`src/rtl/mem_pkg.sv`:
```
// Shared memory-protocol definitions: bus widths and requester FSM states.
package mem_pkg;

  localparam int MEM_ADDR_W = 32;
  localparam int MEM_DATA_W = 32;
  localparam int MEM_BE_W   = 4;

  typedef enum logic [2:0] {
    ST_IDLE,
    ST_RD_ISSUE,
    ST_RD_WAIT,
    ST_RMW_ISSUE,
    ST_RMW_WAIT,
    ST_WR_ISSUE,
    ST_WR_WAIT,
    ST_RESP
  } mem_req_state_t;

  // Word-aligned byte address: low two bits forced to zero.
  function automatic logic [MEM_ADDR_W-1:0] word_align(input logic [MEM_ADDR_W-1:0] a);
    return a & ~(MEM_ADDR_W'(3));
  endfunction

endpackage

```
`src/rtl/mem_byte_merge.sv`:
```
// Combinational per-byte-lane merge: lanes with byte enable set take the new
// data, the others keep the old data.
module mem_byte_merge
  import mem_pkg::*;
#(
  parameter int NUM_LANES = MEM_BE_W
) (
  input  logic [NUM_LANES-1:0][7:0] i_old,
  input  logic [NUM_LANES-1:0][7:0] i_new,
  input  logic [NUM_LANES-1:0]      i_be,
  output logic [NUM_LANES-1:0][7:0] o_merged
);

  for (genvar i = 0; i < NUM_LANES; i++) begin : g_lane
    assign o_merged[i] = i_be[i] ? i_new[i] : i_old[i];
  end

endmodule

```
`src/rtl/mem_requester.sv`:
```
// Initiator for the delayed word-memory protocol. One core load/store at a
// time; each memory request is a single-cycle pulse, completion is mem_ack.
// Partial stores run as read-modify-write.
// Optional feature macro: MEM_REQUESTER_TIMEOUT_EN (WAIT-state timeout with
// core_err response). Without it the WAIT states wait forever and core_err=0.
module mem_requester
  import mem_pkg::*;
#(
  parameter int TIMEOUT_CYCLES = 64
) (
  input  logic                  clk,
  input  logic                  rst,
  input  logic                  core_rd_req,
  input  logic                  core_wr_req,
  input  logic [MEM_ADDR_W-1:0] core_addr,
  input  logic [MEM_DATA_W-1:0] core_wr_data,
  input  logic [MEM_BE_W-1:0]   core_byte_en,
  output logic                  core_ready,
  output logic                  core_rsp_valid,
  output logic [MEM_DATA_W-1:0] core_rd_data,
  output logic                  core_err,
  output logic                  mem_rd_req,
  output logic                  mem_wr_req,
  output logic [MEM_ADDR_W-1:0] mem_addr,
  output logic [MEM_DATA_W-1:0] mem_wr_data,
  input  logic                  mem_busy,
  input  logic                  mem_ack,
  input  logic [MEM_DATA_W-1:0] mem_rd_data
);

  mem_req_state_t        r_state;
  logic                  r_mem_rd_req;
  logic                  r_mem_wr_req;
  logic                  r_rsp_valid;
  logic [MEM_ADDR_W-1:0] r_mem_addr;
  logic [MEM_DATA_W-1:0] r_mem_wr_data;
  logic [MEM_DATA_W-1:0] r_core_wdata;
  logic [MEM_BE_W-1:0]   r_be;
  logic [MEM_DATA_W-1:0] r_rd_data;
  logic [MEM_DATA_W-1:0] w_merged;
  logic                  w_ready;
  logic                  w_tmo;

  assign w_ready        = !rst && (r_state == ST_IDLE) && !mem_busy;
  assign core_ready     = w_ready;
  assign core_rsp_valid = r_rsp_valid;
  assign core_rd_data   = r_rd_data;
  assign mem_rd_req     = r_mem_rd_req;
  assign mem_wr_req     = r_mem_wr_req;
  assign mem_addr       = r_mem_addr;
  assign mem_wr_data    = r_mem_wr_data;

  // RMW: memory word is the old data, the latched store word is the new data.
  mem_byte_merge #(.NUM_LANES(MEM_BE_W)) u_merge (
    .i_old    (mem_rd_data),
    .i_new    (r_core_wdata),
    .i_be     (r_be),
    .o_merged (w_merged)
  );

`ifdef MEM_REQUESTER_TIMEOUT_EN
  localparam int TW = $clog2(TIMEOUT_CYCLES + 1);
  localparam logic [TW-1:0] TMO_LAST = TW'(TIMEOUT_CYCLES - 1);

  logic [TW-1:0] r_tmo_cnt;
  logic          r_err_pend;
  logic          r_err;
  logic          w_in_wait;

  assign w_in_wait = (r_state == ST_RD_WAIT) || (r_state == ST_RMW_WAIT) ||
                     (r_state == ST_WR_WAIT);
  // Timeout fires on the last allowed WAIT cycle unless ack arrives in it.
  assign w_tmo     = w_in_wait && !mem_ack && (r_tmo_cnt == TMO_LAST);
  assign core_err  = r_err;

  // WAIT-cycle counter, restarted at every issue; error flag rides to RESP.
  always_ff @(posedge clk or posedge rst) begin
    if (rst) begin
      r_tmo_cnt  <= '0;
      r_err_pend <= 1'b0;
      r_err      <= 1'b0;
    end else begin
      r_err <= 1'b0;
      case (r_state)
        ST_IDLE:                                r_err_pend <= 1'b0;
        ST_RD_ISSUE, ST_RMW_ISSUE, ST_WR_ISSUE: r_tmo_cnt  <= '0;
        ST_RD_WAIT, ST_RMW_WAIT, ST_WR_WAIT: begin
          if (!mem_ack) r_tmo_cnt <= r_tmo_cnt + TW'(1);
          if (w_tmo)    r_err_pend <= 1'b1;
        end
        ST_RESP:                                r_err <= r_err_pend;
        default: ;
      endcase
    end
  end
`else
  assign w_tmo    = 1'b0;
  assign core_err = 1'b0;
`endif

  // Main transaction FSM; request pulses and the response pulse are registered.
  always_ff @(posedge clk or posedge rst) begin
    if (rst) begin
      r_state       <= ST_IDLE;
      r_mem_rd_req  <= 1'b0;
      r_mem_wr_req  <= 1'b0;
      r_rsp_valid   <= 1'b0;
      r_mem_addr    <= '0;
      r_mem_wr_data <= '0;
      r_core_wdata  <= '0;
      r_be          <= '0;
      r_rd_data     <= '0;
    end else begin
      r_mem_rd_req <= 1'b0;
      r_mem_wr_req <= 1'b0;
      r_rsp_valid  <= 1'b0;
      case (r_state)
        ST_IDLE: begin
          if (w_ready && core_wr_req) begin
            // Store wins; a simultaneous load is dropped.
            r_mem_addr    <= word_align(core_addr);
            r_mem_wr_data <= core_wr_data;
            r_core_wdata  <= core_wr_data;
            r_be          <= core_byte_en;
            if (core_byte_en == '1) begin
              r_mem_wr_req <= 1'b1;
              r_state      <= ST_WR_ISSUE;
            end else if (core_byte_en == '0) begin
              r_state      <= ST_RESP;
            end else begin
              r_mem_rd_req <= 1'b1;
              r_state      <= ST_RMW_ISSUE;
            end
          end else if (w_ready && core_rd_req) begin
            r_mem_addr   <= word_align(core_addr);
            r_mem_rd_req <= 1'b1;
            r_state      <= ST_RD_ISSUE;
          end
        end
        ST_RD_ISSUE:  r_state <= ST_RD_WAIT;
        ST_RD_WAIT: begin
          if (mem_ack) begin
            r_rd_data <= mem_rd_data;
            r_state   <= ST_RESP;
          end else if (w_tmo) begin
            r_state   <= ST_RESP;
          end
        end
        ST_RMW_ISSUE: r_state <= ST_RMW_WAIT;
        ST_RMW_WAIT: begin
          if (mem_ack) begin
            r_mem_wr_data <= w_merged;
            r_mem_wr_req  <= 1'b1;
            r_state       <= ST_WR_ISSUE;
          end else if (w_tmo) begin
            r_state       <= ST_RESP;
          end
        end
        ST_WR_ISSUE:  r_state <= ST_WR_WAIT;
        ST_WR_WAIT: begin
          if (mem_ack || w_tmo) r_state <= ST_RESP;
        end
        ST_RESP: begin
          r_rsp_valid <= 1'b1;
          r_state     <= ST_IDLE;
        end
        default: r_state <= ST_IDLE;
      endcase
    end
  end

endmodule

```
`config.mk`:
```
export PLATFORM = ihp-sg13g2
export DESIGN_NAME = mem_requester
export DESIGN_NICKNAME = d
export VERILOG_FILES = /design/src/rtl/mem_pkg.sv /design/src/rtl/mem_byte_merge.sv /design/src/rtl/mem_requester.sv
export SDC_FILE = /design/constraint.sdc
export NUM_CORES = 1
export LEC_CHECK = 0
export ABC_AREA = 1
export BUFFER_PORTS_ARGS = -buffer_cell sg13g2_buf_2
export CORE_MARGIN = 18
export CORE_UTILIZATION = 35
export DETAILED_ROUTE_END_ITERATION = 10
export SYNTH_ARGS = -nofsm -noshare
export SYNTH_HDL_FRONTEND = slang
export SYNTH_SLANG_ARGS = --single-unit
```
`constraint.sdc`:
```
create_clock -name clk -period 3.9 [get_ports clk]
set_clock_uncertainty 0.2 [all_clocks]
set_input_delay 0.195 -clock clk [delete_from_list [all_inputs] [get_ports clk]]
set_output_delay 0.195 -clock clk [all_outputs]
set_load 0.005 [all_outputs]
```
Word-level counts from Yosys, hierarchy flattened

Cells that the tools add are included.

Mux-type cells: 26
Equality and inequality tests: 12
Reduce and logical (&&, ||, !) cells: 16

Operators with widths:

| cell                                                                   | number |
|---|---|
| 32-bit 2-to-1 mux                                                      | 4 |
| 32-bit one-hot mux with 2 select lines                                 | 1 |
| 8-bit 2-to-1 mux                                                       | 4 |
| 3-bit one-hot mux with 7 select lines                                  | 1 |
| 3-bit 2-to-1 mux                                                       | 6 |
| 3-bit equality test (second input constant)                            | 4 |
| 1-bit 2-to-1 mux                                                       | 9 |
| 3-bit by 2-bit equality test with 1-bit output (second input constant) | 2 |
| 2-bit AND reduction                                                    | 3 |
| 3-bit AND reduction                                                    | 2 |
| 4-bit equality test (second input constant)                            | 1 |
| 1-bit logical AND                                                      | 4 |
| 4-bit logical NOT                                                      | 1 |
| 2-bit by 1-bit != test with 1-bit output (second input constant)       | 2 |
| 2-bit nonzero test                                                     | 2 |
| 3-bit by 1-bit equality test with 1-bit output (second input constant) | 1 |
| 3-bit logical NOT                                                      | 1 |
| 3-bit by 1-bit != test with 1-bit output (second input constant)       | 1 |
| 1-bit logical NOT                                                      | 2 |
| 2-bit != test (second input constant)                                  | 1 |
| 1-bit one-hot mux with 2 select lines                                  | 1 |
| 2-bit OR reduction                                                     | 1 |

Logic and storage cells: 63
Input port bits: 106
Bits in registers: 138
Output and inout port bits: 101

Logic depth before layout (Yosys ltp)

Gate-level depths: netlist of the first run.

Depth in word-level cells: 7
Mapped depth: 10
Depth with buffers taken out: 7

Modules after synthesis

Synthesis of the first run repeated with hierarchy kept, for this count alone.

Cell total of the unflattened synthesis: 540
Area total of the unflattened synthesis: 11936.9 um^2

Modules (own cells, without submodules):

| module         | cells each | instances | area each (um^2) |
|---|---|---|---|
| mem_requester  | 436        | 1         | 10688.6 |
| mem_byte_merge | 104        | 1         | 1248.3 |

Worst setup path before layout of the first run

Ideal clock, no wire load.

Path kind: reg-to-reg
Start: reg r_state[1]
End: reg r_mem_wr_data[0], in the netlist mem_wr_data[0]
Data arrival time: 0.827 ns
Stages on the path, launching flop included: 10
Slack: 2.751 ns
Path through: dfrbpq_1 -> nor2_2 -> nand2_2 -> nor2_2 -> nand2_2 -> nand2_2 -> buf_8 -> buf_8 -> nor2_1 -> a21oi_2

Word-level cells in the longest chain between the ends: 6
Elaborated cells on any way between the ends: 10

Ends and longest elaborated chain:

| element                                                   | line                 | text |
|---|---|---|
| from (decl)                                               | mem_requester.sv:31  | `mem_req_state_t r_state;` |
| from (signal assigned)                                    | mem_requester.sv:104 | `r_state <= ST_IDLE;` |
| from (signal assigned)                                    | mem_requester.sv:127 | `r_state <= ST_WR_ISSUE;` |
| from (signal assigned)                                    | mem_requester.sv:129 | `r_state <= ST_RESP;` |
| 3-bit logical NOT                                         | mem_requester.sv:44  | `assign w_ready = !rst && (r_state == ST_IDLE) && !mem_busy;` |
| 1-bit logical AND (2 in a row)                            | mem_requester.sv:44  |  |
| named net core_ready                                      | mem_requester.sv:18  | `output logic core_ready,` |
| 1-bit logical AND                                         | mem_requester.sv:119 | `if (w_ready && core_wr_req) begin` |
| 2-bit by 1-bit != test with 1-bit output (no source line) | -                    |  |
| 3-bit AND reduction (no source line)                      | -                    |  |
| to (signal assigned)                                      | mem_requester.sv:122 | `r_mem_wr_data <= core_wr_data;` |
| to (signal assigned)                                      | mem_requester.sv:152 | `r_mem_wr_data <= w_merged;` |
| to (decl)                                                 | mem_requester.sv:36  | `logic [MEM_DATA_W-1:0] r_mem_wr_data;` |

The timed path passes the listed nets, and every way through them passes these cells.
A chain may end at the register's enable or synchronous reset.

Final worst setup path of the first run

Start: in rst
End: reg r_mem_wr_data[13], in the netlist mem_wr_data[13]

Word-level cells in the longest chain between the ends: 6

Ends and longest elaborated chain:

| element                                                   | line                 | text |
|---|---|---|
| from (decl)                                               | mem_requester.sv:12  | `input logic rst,` |
| 1-bit logical NOT (no source line)                        | -                    |  |
| 1-bit logical AND (2 in a row)                            | mem_requester.sv:44  |  |
| 1-bit logical AND                                         | mem_requester.sv:119 |  |
| 2-bit by 1-bit != test with 1-bit output (no source line) | -                    |  |
| 3-bit AND reduction (no source line)                      | -                    |  |

Every way passes these cells.

==> results of run 1 <==
-- stage by stage --
step / worst slack [ps] / cells
after floorplan: 975 / 639
final: 1930 / 1034
after global placement: 1950 / 869
after detailed placement: 1910 / 869
after CTS: 1930 / 1034
after global routing: 1700 / 1034
-- cell usage after synthesis --
master / number
inv_2: 1
nor3_2: 2
buf_2: 10
buf_8: 15
xor2_1: 1
mux2_1: 34
and3_1: 1
dfrbpq_1: 136
nand2_1: 106
nand2_2: 4
a21o_1: 1
buf_1: 15
tielo: 1
nor3_1: 2
a21oi_2: 1
nand2b_1: 1
a21oi_1: 65
inv_1: 68
buf_4: 3
or2_1: 2
o21ai_1: 97
nand4_1: 1
nor2_2: 3
nor2_1: 67
-- placed cells by master, fill, tap and decap left out, drive strengths merged --
master and count:
a21oi 66, dfrbpq 136, nor3 4, or2 2, dlygate4sd3 108, tielo 3, nor2 70, a21o 1
and3 1, xor2 1, inv 77, mux2 34, nand2 110, buf 322, nand2b 1, o21ai 97
nand4 1
-- state kept, by name, indices dropped and copies added (netlist names) --
name and flops:
mem_wr_data 32, mem_wr_req 1, r_be 4, mem_addr 30
core_rd_data 32, r_state 3, mem_rd_req 1, r_core_wdata 32
core_rsp_valid 1
-- final cells by class --
cell class                 instances  area [um2]  share of cell area
timing repair buffer             381        4110               0.252
clock buffer                      49        1500              0.0924
inverter                          69         377              0.0232
multi-input combinational        388        3560               0.219
sequential                       136        6660               0.409
tie                                3        21.8             0.00134
clock inverter                     8        43.5             0.00267
-- layer usage --
| metal | track usage | share of wire | vias to the layer above | wire [um] |
|---|---|---|---|---|
| Metal1 | - | - | 2942 | - |
| Metal2 | 0.194 | 0.56 | 2504 | 14900 |
| Metal3 | 0.118 | 0.42 | 72 | 11200 |
| Metal4 | 0 | 0.013 | 0 | 356 |
| Metal5 | 0 | 0 | - | 0 |
-- worst max-delay path, cell delays in order --
cell and delay, ps:
dlygate4sd3_1 360, buf_2 90, nor2_1 100, inv_1 80
nor2_2 110, nand2_2 140, nand2_2 140, buf_1 210
buf_1 250, buf_1 200, nor2_1 60, a21oi_1 70
-- report_power, final --
group / switching [W] / internal, W / total, W
clock: 0.000513 / 0.00122 / 0.00173
sequential: 0.000225 / 0.00279 / 0.00301
combinational: 0.000634 / 0.000658 / 0.00129
total: 0.00137 / 0.00466 / 0.00604
-- cell families (layout without fill, tap and decap cells) --
kind of cell | Yosys count | after routing | share of synthesized area
mux | 34 | 34 | 0.0551
other cells | 1 | 3 | 0.000648
simple gates | 189 | 189 | 0.128
buf+inv | 112 | 507 | 0.0869
xor+xnor | 1 | 1 | 0.00130
flops | 136 | 136 | 0.595
compound gates | 164 | 164 | 0.134
-- path summary, 6_finish.rpt --
check / start / to / slack, ps
min in group asynchronous: rst / mem_addr[28] / 350
worst min-delay path: r_core_wdata[13] / r_core_wdata[13] / 80
worst max register to register: r_state[1] / mem_wr_data[13] / 1980
worst min register to register: r_core_wdata[13] / r_core_wdata[13] / 80
max in group asynchronous: rst / mem_wr_data[12] / 2170
worst max-delay path: rst / mem_wr_data[13] / 1930
==> impl_results.md, run 1 <==
- Required @ worst endpoint: 3940 ps
- Setup TNS: 0 ps
- Worst Hold Class: reg2reg
- Fmax: 507 MHz
- GRT Total Usage: 0.0762
- Post-CTS sizing: 0
- Detailed-placement wirelength estimate: 18.8 mm
- MaxCap Viol Count: 0
- Num CTS Buffers: 49
- Synth warnings: 1
- Post-CTS Hold Buffers: 108
- # fillers: 1727
- Share of cells above drive strength 1: 0.252
- Ranking of synthesized cells by area: dfrbpq_1 59%, o21ai_1 7.9%, nand2_1 6.9%
- Clk buf depth: 3
- CTS H-tree depth: 5
- Final min period: 1970 ps
- Clk Latency, worst-skew pair: 370 ps
- Initial antenna violation count: 0
- Total core area: 31700 um2
- Synth area leader: dfrbpq_1
- Post-CTS Setup Inserts: 0
- Synth Cell Area: 11200 um2
- Final Hold Slack: 84.5 ps
- Row count: 47
- Fin util: 0.513
- Nets@finish: 1134
- Final Hold Vio Count: 0
- Endpoints failing setup: 0
- Fin. max-slew vios: 0
- Syn-to-layout area delta: 45.3%
- Max-fanout violation count: 1
- Reg2Reg Depth: 10
- GRT overflow: 0
- DRT iter0 DRCs: 209
- N_taps: 0
- Clock sink count: 136
- Yosys reg bits: 136
- Hold Path Depth: 2
- DR WL/cell: 25.6 um
- Residual DRC: 0
- Vias in the first global route: 5739
- Clock slew at reported path FFs: 20 ps
- Clk root buf: buf_8
- Cells after synthesis: 637
- Failing checks: fanout limit
- PortBufs: 201
- Vias/cell: 5.34
- Ant diodes: 0
- Arr. time, crit path: 2010 ps
- Largest net degree at the start of global routing: 17
- DR pass1 iterations: 4
- Setup CP Type: in2reg
- I/O Pins: 207
- First-pass GRT wire length: 40.1 mm
- Post-synth cell types: 24
- Final period utilization: 0.506
- Outcome: finished with violations
- Final Instance Area: 16300 um2
- Maximum VDD drop: 4170 uV
- Starting Density: 0.353
- CP Max Fanout: 8
- Final wirelength: 26.5 mm
- Post-DP Area: 13000 um2
- Die width: 215 um
- Sequential-to-total area share from yosys stat: 0.595
- Startpoint Class: input pin
- Die height: 215 um
- Unrepaired setup endpoints after global routing: no
- Worst slew pin tran: 574 ps
- Vias: 5518
- Post-route antenna net violation count: 0
- CTS tree: built
- Gpl congestion: 0.549
- Yosys top cell area share: 0.595
- Slew margin rel.: 0.771
- Pwr/cell area: 371 nW/um2
- Setup crit end kind: flip-flop
- Die Area: 46200 um2
- Tot Pwr: 0.00604 W
- LEAKAGE: 1110 nW
- Synth Area per Inst: 17.6 um2
No activity file was read; power rests on OpenSTA's default activity.
==> run 2: changes to the inputs <==
clock period = 1.9 ns   (was 3.9 ns; I/O delays follow)
==> impl_results.md, run 2 (synthesis results as in run 1) <==
- Non-Filler Instances: 1065
- GRT overflow: 0
- Die height: 215 um
- CTS H-tree depth: 5
- Maximum VDD drop: 8600 uV
- CTS tree: built
- Starting Density: 0.353
- Total core area: 31700 um2
- Inst Count DP: 882
- Clock sink count: 136
- DR WL/cell: 25.2 um
- I/O Pins: 207
- Endpoints failing setup: 0
- Metal2 Routed Length: 15.1 mm
- Unrepaired setup endpoints after global routing: no
- Vias/cell: 5.22
- MaxCap Viol Count: 0
- Vias: 5557
- Die Area: 46200 um2
- Clk Latency, worst-skew pair: 370 ps
- Pwr/cell area: 757 nW/um2
- Share of cells above drive strength 1: 0.253
- Max-fanout violation count: 1
- Most frequent cells in the layout: 206 x buf_2, 136 x dfrbpq_1, 123 x dlygate4sd3_1, 106 x nand2_1, 97 x o21ai_1
- LEAKAGE: 1100 nW
- Worst slew pin tran: 359 ps
- Final min period: 1740 ps
- First-pass GRT wire length: 40.6 mm
- Final wirelength: 26.8 mm
- Outcome: finished with violations
- Fmax: 576 MHz
- Vias in the first global route: 5856
- Post-DP Area: 13100 um2
- Slew margin rel.: 0.857
- Num CTS Buffers: 49
- Failing checks: fanout limit
- Commonest non-fill, non-tap cell in the layout: buf_2
- PortBufs: 201
- Ant diodes: 0
- Final Hold Vio Count: 0
- N_taps: 0
- Final Instance Area: 16700 um2
- Final period utilization: 0.914
- CP Max Fanout: 8
- Initial antenna violation count: 0
- Clock slew at reported path FFs: 30 ps
- Metal4 WL: 280 um
- Worst Hold Class: reg2reg
- DRT iter0 DRCs: 233
- Row count: 47
- Startpoint Class: flip-flop
- Clk buf depth: 3
- Required @ worst endpoint: 1950 ps
- Gpl congestion: 0.547
- Detailed-placement wirelength estimate: 19.1 mm
- DR pass1 iterations: 4
- Largest net degree at the start of global routing: 17
- Setup crit end kind: flip-flop
- Arr. time, crit path: 1790 ps
- Die width: 215 um
- Post-CTS sizing: 0
- DR WL Metal3: 11.4 mm
- Post-route antenna net violation count: 0
- Fin. max-slew vios: 0
- Setup CP Type: reg2reg
- Nets@finish: 1165
- GRT Total Usage: 0.0774
- Residual DRC: 0
- Syn-to-layout area delta: 48.8%
- Setup TNS: 0 ps
- Clk root buf: buf_8
## run 2: cell count changes in the layout (fill, tap and decap cells not counted), sizes merged
cell	delta
buf	+16
dlygate4sd3	+15
## run 2: layer usage
layer,GRT usage,share of wire,vias up
Metal1,-,-,3014
Metal2,0.198,0.56,2482
Metal4,0,0.010,0
Metal5,0,0,-
Metal3,0.120,0.43,61
## run 2: through the flow
stage                      util  hold slack, ps  worst slack (ps)  total power, W
after floorplan               -            16.9               210         0.00756
after global placement    0.413            76.4               332         0.00867
after detailed placement  0.413            80.1               294         0.00873
after CTS                 0.525            56.6              99.5          0.0127
after global routing      0.526            55.8              45.8          0.0133
final                     0.526            82.5               163          0.0126
## run 2: final cells by class
class,count,area (um2)
Multi-Input combinational cell,388,3560
Tie cell,3,21.8
Timing Repair Buffer,412,4500
Inverter,69,379
Fill cell,1708,15000
Clock inverter,8,43.5
Clock buffer,49,1500
Sequential cell,136,6660
## run 2: power by group
| group | switching (W) | internal [W] |
|---|---|---|
| clock network | 0.00104 | 0.00250 |
| registers | 0.000469 | 0.00572 |
| logic | 0.00133 | 0.00156 |
| total | 0.00284 | 0.00979 |
## run 2: worst max-delay path, cell delays in order, from the launching register on
cell	delay, ps
dfrbpq_1	230
nor2_2	110
nand2_2	90
nor2_2	100
nand2_2	100
buf_1	130
buf_1	170
o21ai_1	110
dlygate4sd3_1	380
## run 2: path summary, 6_finish.rpt
path	from	endpoint	slack, ps	depth (start not counted)
min in group asynchronous	rst	core_rd_data[29]	310	4
max in group asynchronous	rst	mem_wr_data[15]	800	6
min reg2reg	core_rd_data[8]	core_rd_data[8]	80	2
min	core_rd_data[8]	core_rd_data[8]	80	2
max reg2reg	r_state[1]	r_core_wdata[22]	160	8
max	r_state[1]	r_core_wdata[22]	160	8
## run 2: what timing repair did
action,CTS,global route
hold endpoints to repair,145,0
setup buffers,0,3
setup endpoints to repair,0,2
hold buffers,123,0
==> run 3: changes to the inputs <==
ABC_AREA = 0   (was 1)
==> impl_results.md, run 3 <==
- Reg-to-reg slack, setup: 160 ps
- Outcome: finished with violations
- Vias in the first global route: 5606
- Synth warnings: 1
- Commonest non-fill, non-tap cell in the layout: buf_2
- Post-synth cell types: 27
- CTS H-tree depth: 5
- Total core area: 30500 um2
- Vias/cell: 5.41
- Endpoints failing setup: 0
- N_taps: 0
- Clock slew at reported path FFs: 20 ps
- Fin. max-slew vios: 0
- Synth Area per Inst: 20.3 um2
- I/O Pins: 207
- Slew margin rel.: 0.864
- GRT Total Usage: 0.0789
- DR WL/cell: 28.2 um
- DRT iter0 DRCs: 245
- Unrepaired setup endpoints after global routing: no
- Clk Latency, worst-skew pair: 370 ps
- Most frequent cells in the layout: 211 x buf_2, 136 x dfrbpq_1, 107 x dlygate4sd3_1, 94 x nand3_1, 68 x mux2_1
- Clk buf depth: 3
- Final period utilization: 0.916
- Count leader, synth: dfrbpq_1
- Worst slew pin tran: 341 ps
- Ranking of synthesized cells by area: dfrbpq_1 61%, mux2_1 11%, nand3_1 7.8%
- Sequential-to-total area share from yosys stat: 0.612
- Max-fanout violation count: 1
- CP Max Fanout: 8
- Startpoint Class: flip-flop
- CTS tree: built
- Setup crit end kind: flip-flop
- Post-CTS Setup Inserts: 0
- Initial antenna violation count: 0
- Final wirelength: 26.5 mm
- GRT overflow: 0
- Worst Hold Class: in2reg
- Die width: 212 um
- Post-route antenna net violation count: 0
- Die Area: 45100 um2
- Required @ worst endpoint: 1950 ps
- MaxCap Viol Count: 0
- Failing checks: fanout limit
- Commonest cells in the netlist: 136 x dfrbpq_1, 94 x nand3_1, 68 x mux2_1, 36 x inv_1, 36 x nand2_1
- DR pass1 iterations: 4
- Synth area leader: dfrbpq_1
- Share of cells above drive strength 1: 0.285
- Row count: 46
- Die height: 212 um
- Yosys reg bits: 136
- Pwr/cell area: 774 nW/um2
- Final min period: 1740 ps
- Ys flop type: dfrbpq_1
- Final Instance Area: 16100 um2
- Yosys top cell area share: 0.612
- Nets@finish: 1040
- Fmax: 575 MHz
- Largest net degree at the start of global routing: 17
- Synth Cell Area: 10900 um2
- Num CTS Buffers: 49
- Residual DRC: 0
- Ant diodes: 0
- Post-DP Area: 12800 um2
- Setup CP Type: reg2reg
- Syn-to-layout area delta: 47.8%
- Clock sink count: 136
- LEAKAGE: 1060 nW
- Arr. time, crit path: 1790 ps
- Final Hold Vio Count: 0
- Detailed-placement wirelength estimate: 19.2 mm
- Setup TNS: 0 ps
- Maximum VDD drop: 7890 uV
- Gpl congestion: 0.534
- Vias: 5089
- First-pass GRT wire length: 40.2 mm
- Cells after synthesis: 536
- Clk root buf: buf_8
- Starting Density: 0.356
- PortBufs: 201
## run 3: layout make-up
| cell class | count | area [um2] |
|---|---|---|
| fillers | 1597 | 14500 |
| flip-flops and latches | 136 | 6660 |
| repair buffers | 388 | 4200 |
| multi-input cells | 320 | 3460 |
| clock buffers | 49 | 1500 |
| inverters | 36 | 198 |
| clock inverters | 8 | 43.5 |
| tie cells | 3 | 21.8 |
## run 3: report_power, final
| group | total, W | switching, W | internal (W) |
|---|---|---|---|
| registers | 0.00622 | 0.000453 | 0.00577 |
| clock network | 0.00355 | 0.00105 | 0.00251 |
| logic | 0.00267 | 0.00117 | 0.00150 |
## run 3: per-layer routing
| layer | vias to the layer above | track usage | wire, um |
|---|---|---|---|
| Metal5 | - | 0 | 0 |
| Metal4 | 0 | 0 | 260 |
| Metal3 | 62 | 0.128 | 11900 |
| Metal2 | 2285 | 0.194 | 14300 |
| Metal1 | 2742 | - | - |
## run 3: cell families after synthesis
family,after synthesis,share of synthesized area
AO/OA/AOI/OAI,70,0.0602
AND/OR/NAND/NOR,181,0.143
other,1,0.000667
XOR/XNOR,1,0.00133
buffers and inverters,79,0.0695
multiplexers,68,0.113
flip-flops,136,0.612
## run 3: path summary, 6_finish.rpt
kind	startpoint	end	cells after the start
min in group asynchronous	rst	r_state[2]	3
worst max-delay path	r_state[1]	mem_wr_data[31]	5
worst min register to register	r_core_wdata[31]	r_core_wdata[31]	2
worst min-delay path	core_addr[3]	mem_addr[3]	3
max in group asynchronous	rst	mem_addr[11]	5
worst max register to register	r_state[1]	mem_wr_data[31]	5
## run 3: what timing repair did
action	CTS	global route
gates resized for setup	0	0
endpoints found under the hold margin	136	0
hold buffers	107	0
## run 3: metrics by stage
| step | utilization | power [W] | setup slack [ps] | hold slack, ps | instances |
|---|---|---|---|---|---|
| floorplan | - | 0.00761 | 210 | 2.14 | 538 |
| detailed placement | 0.419 | 0.00876 | 276 | 73.9 | 776 |
| global route | 0.527 | 0.0131 | 59.4 | 13.4 | 940 |
| finish | 0.527 | 0.0124 | 159 | 72.3 | 940 |
| global placement | 0.419 | 0.00871 | 311 | 73.8 | 776 |
| CTS | 0.527 | 0.0125 | 159 | 54.3 | 940 |
## run 3: worst max-delay path: stages, from the launching register on
cell	delay, ps
dfrbpq_1	250
nor4_2	240
and2_1	260
buf_1	180
a221oi_1	90
dlygate4sd3_1	400
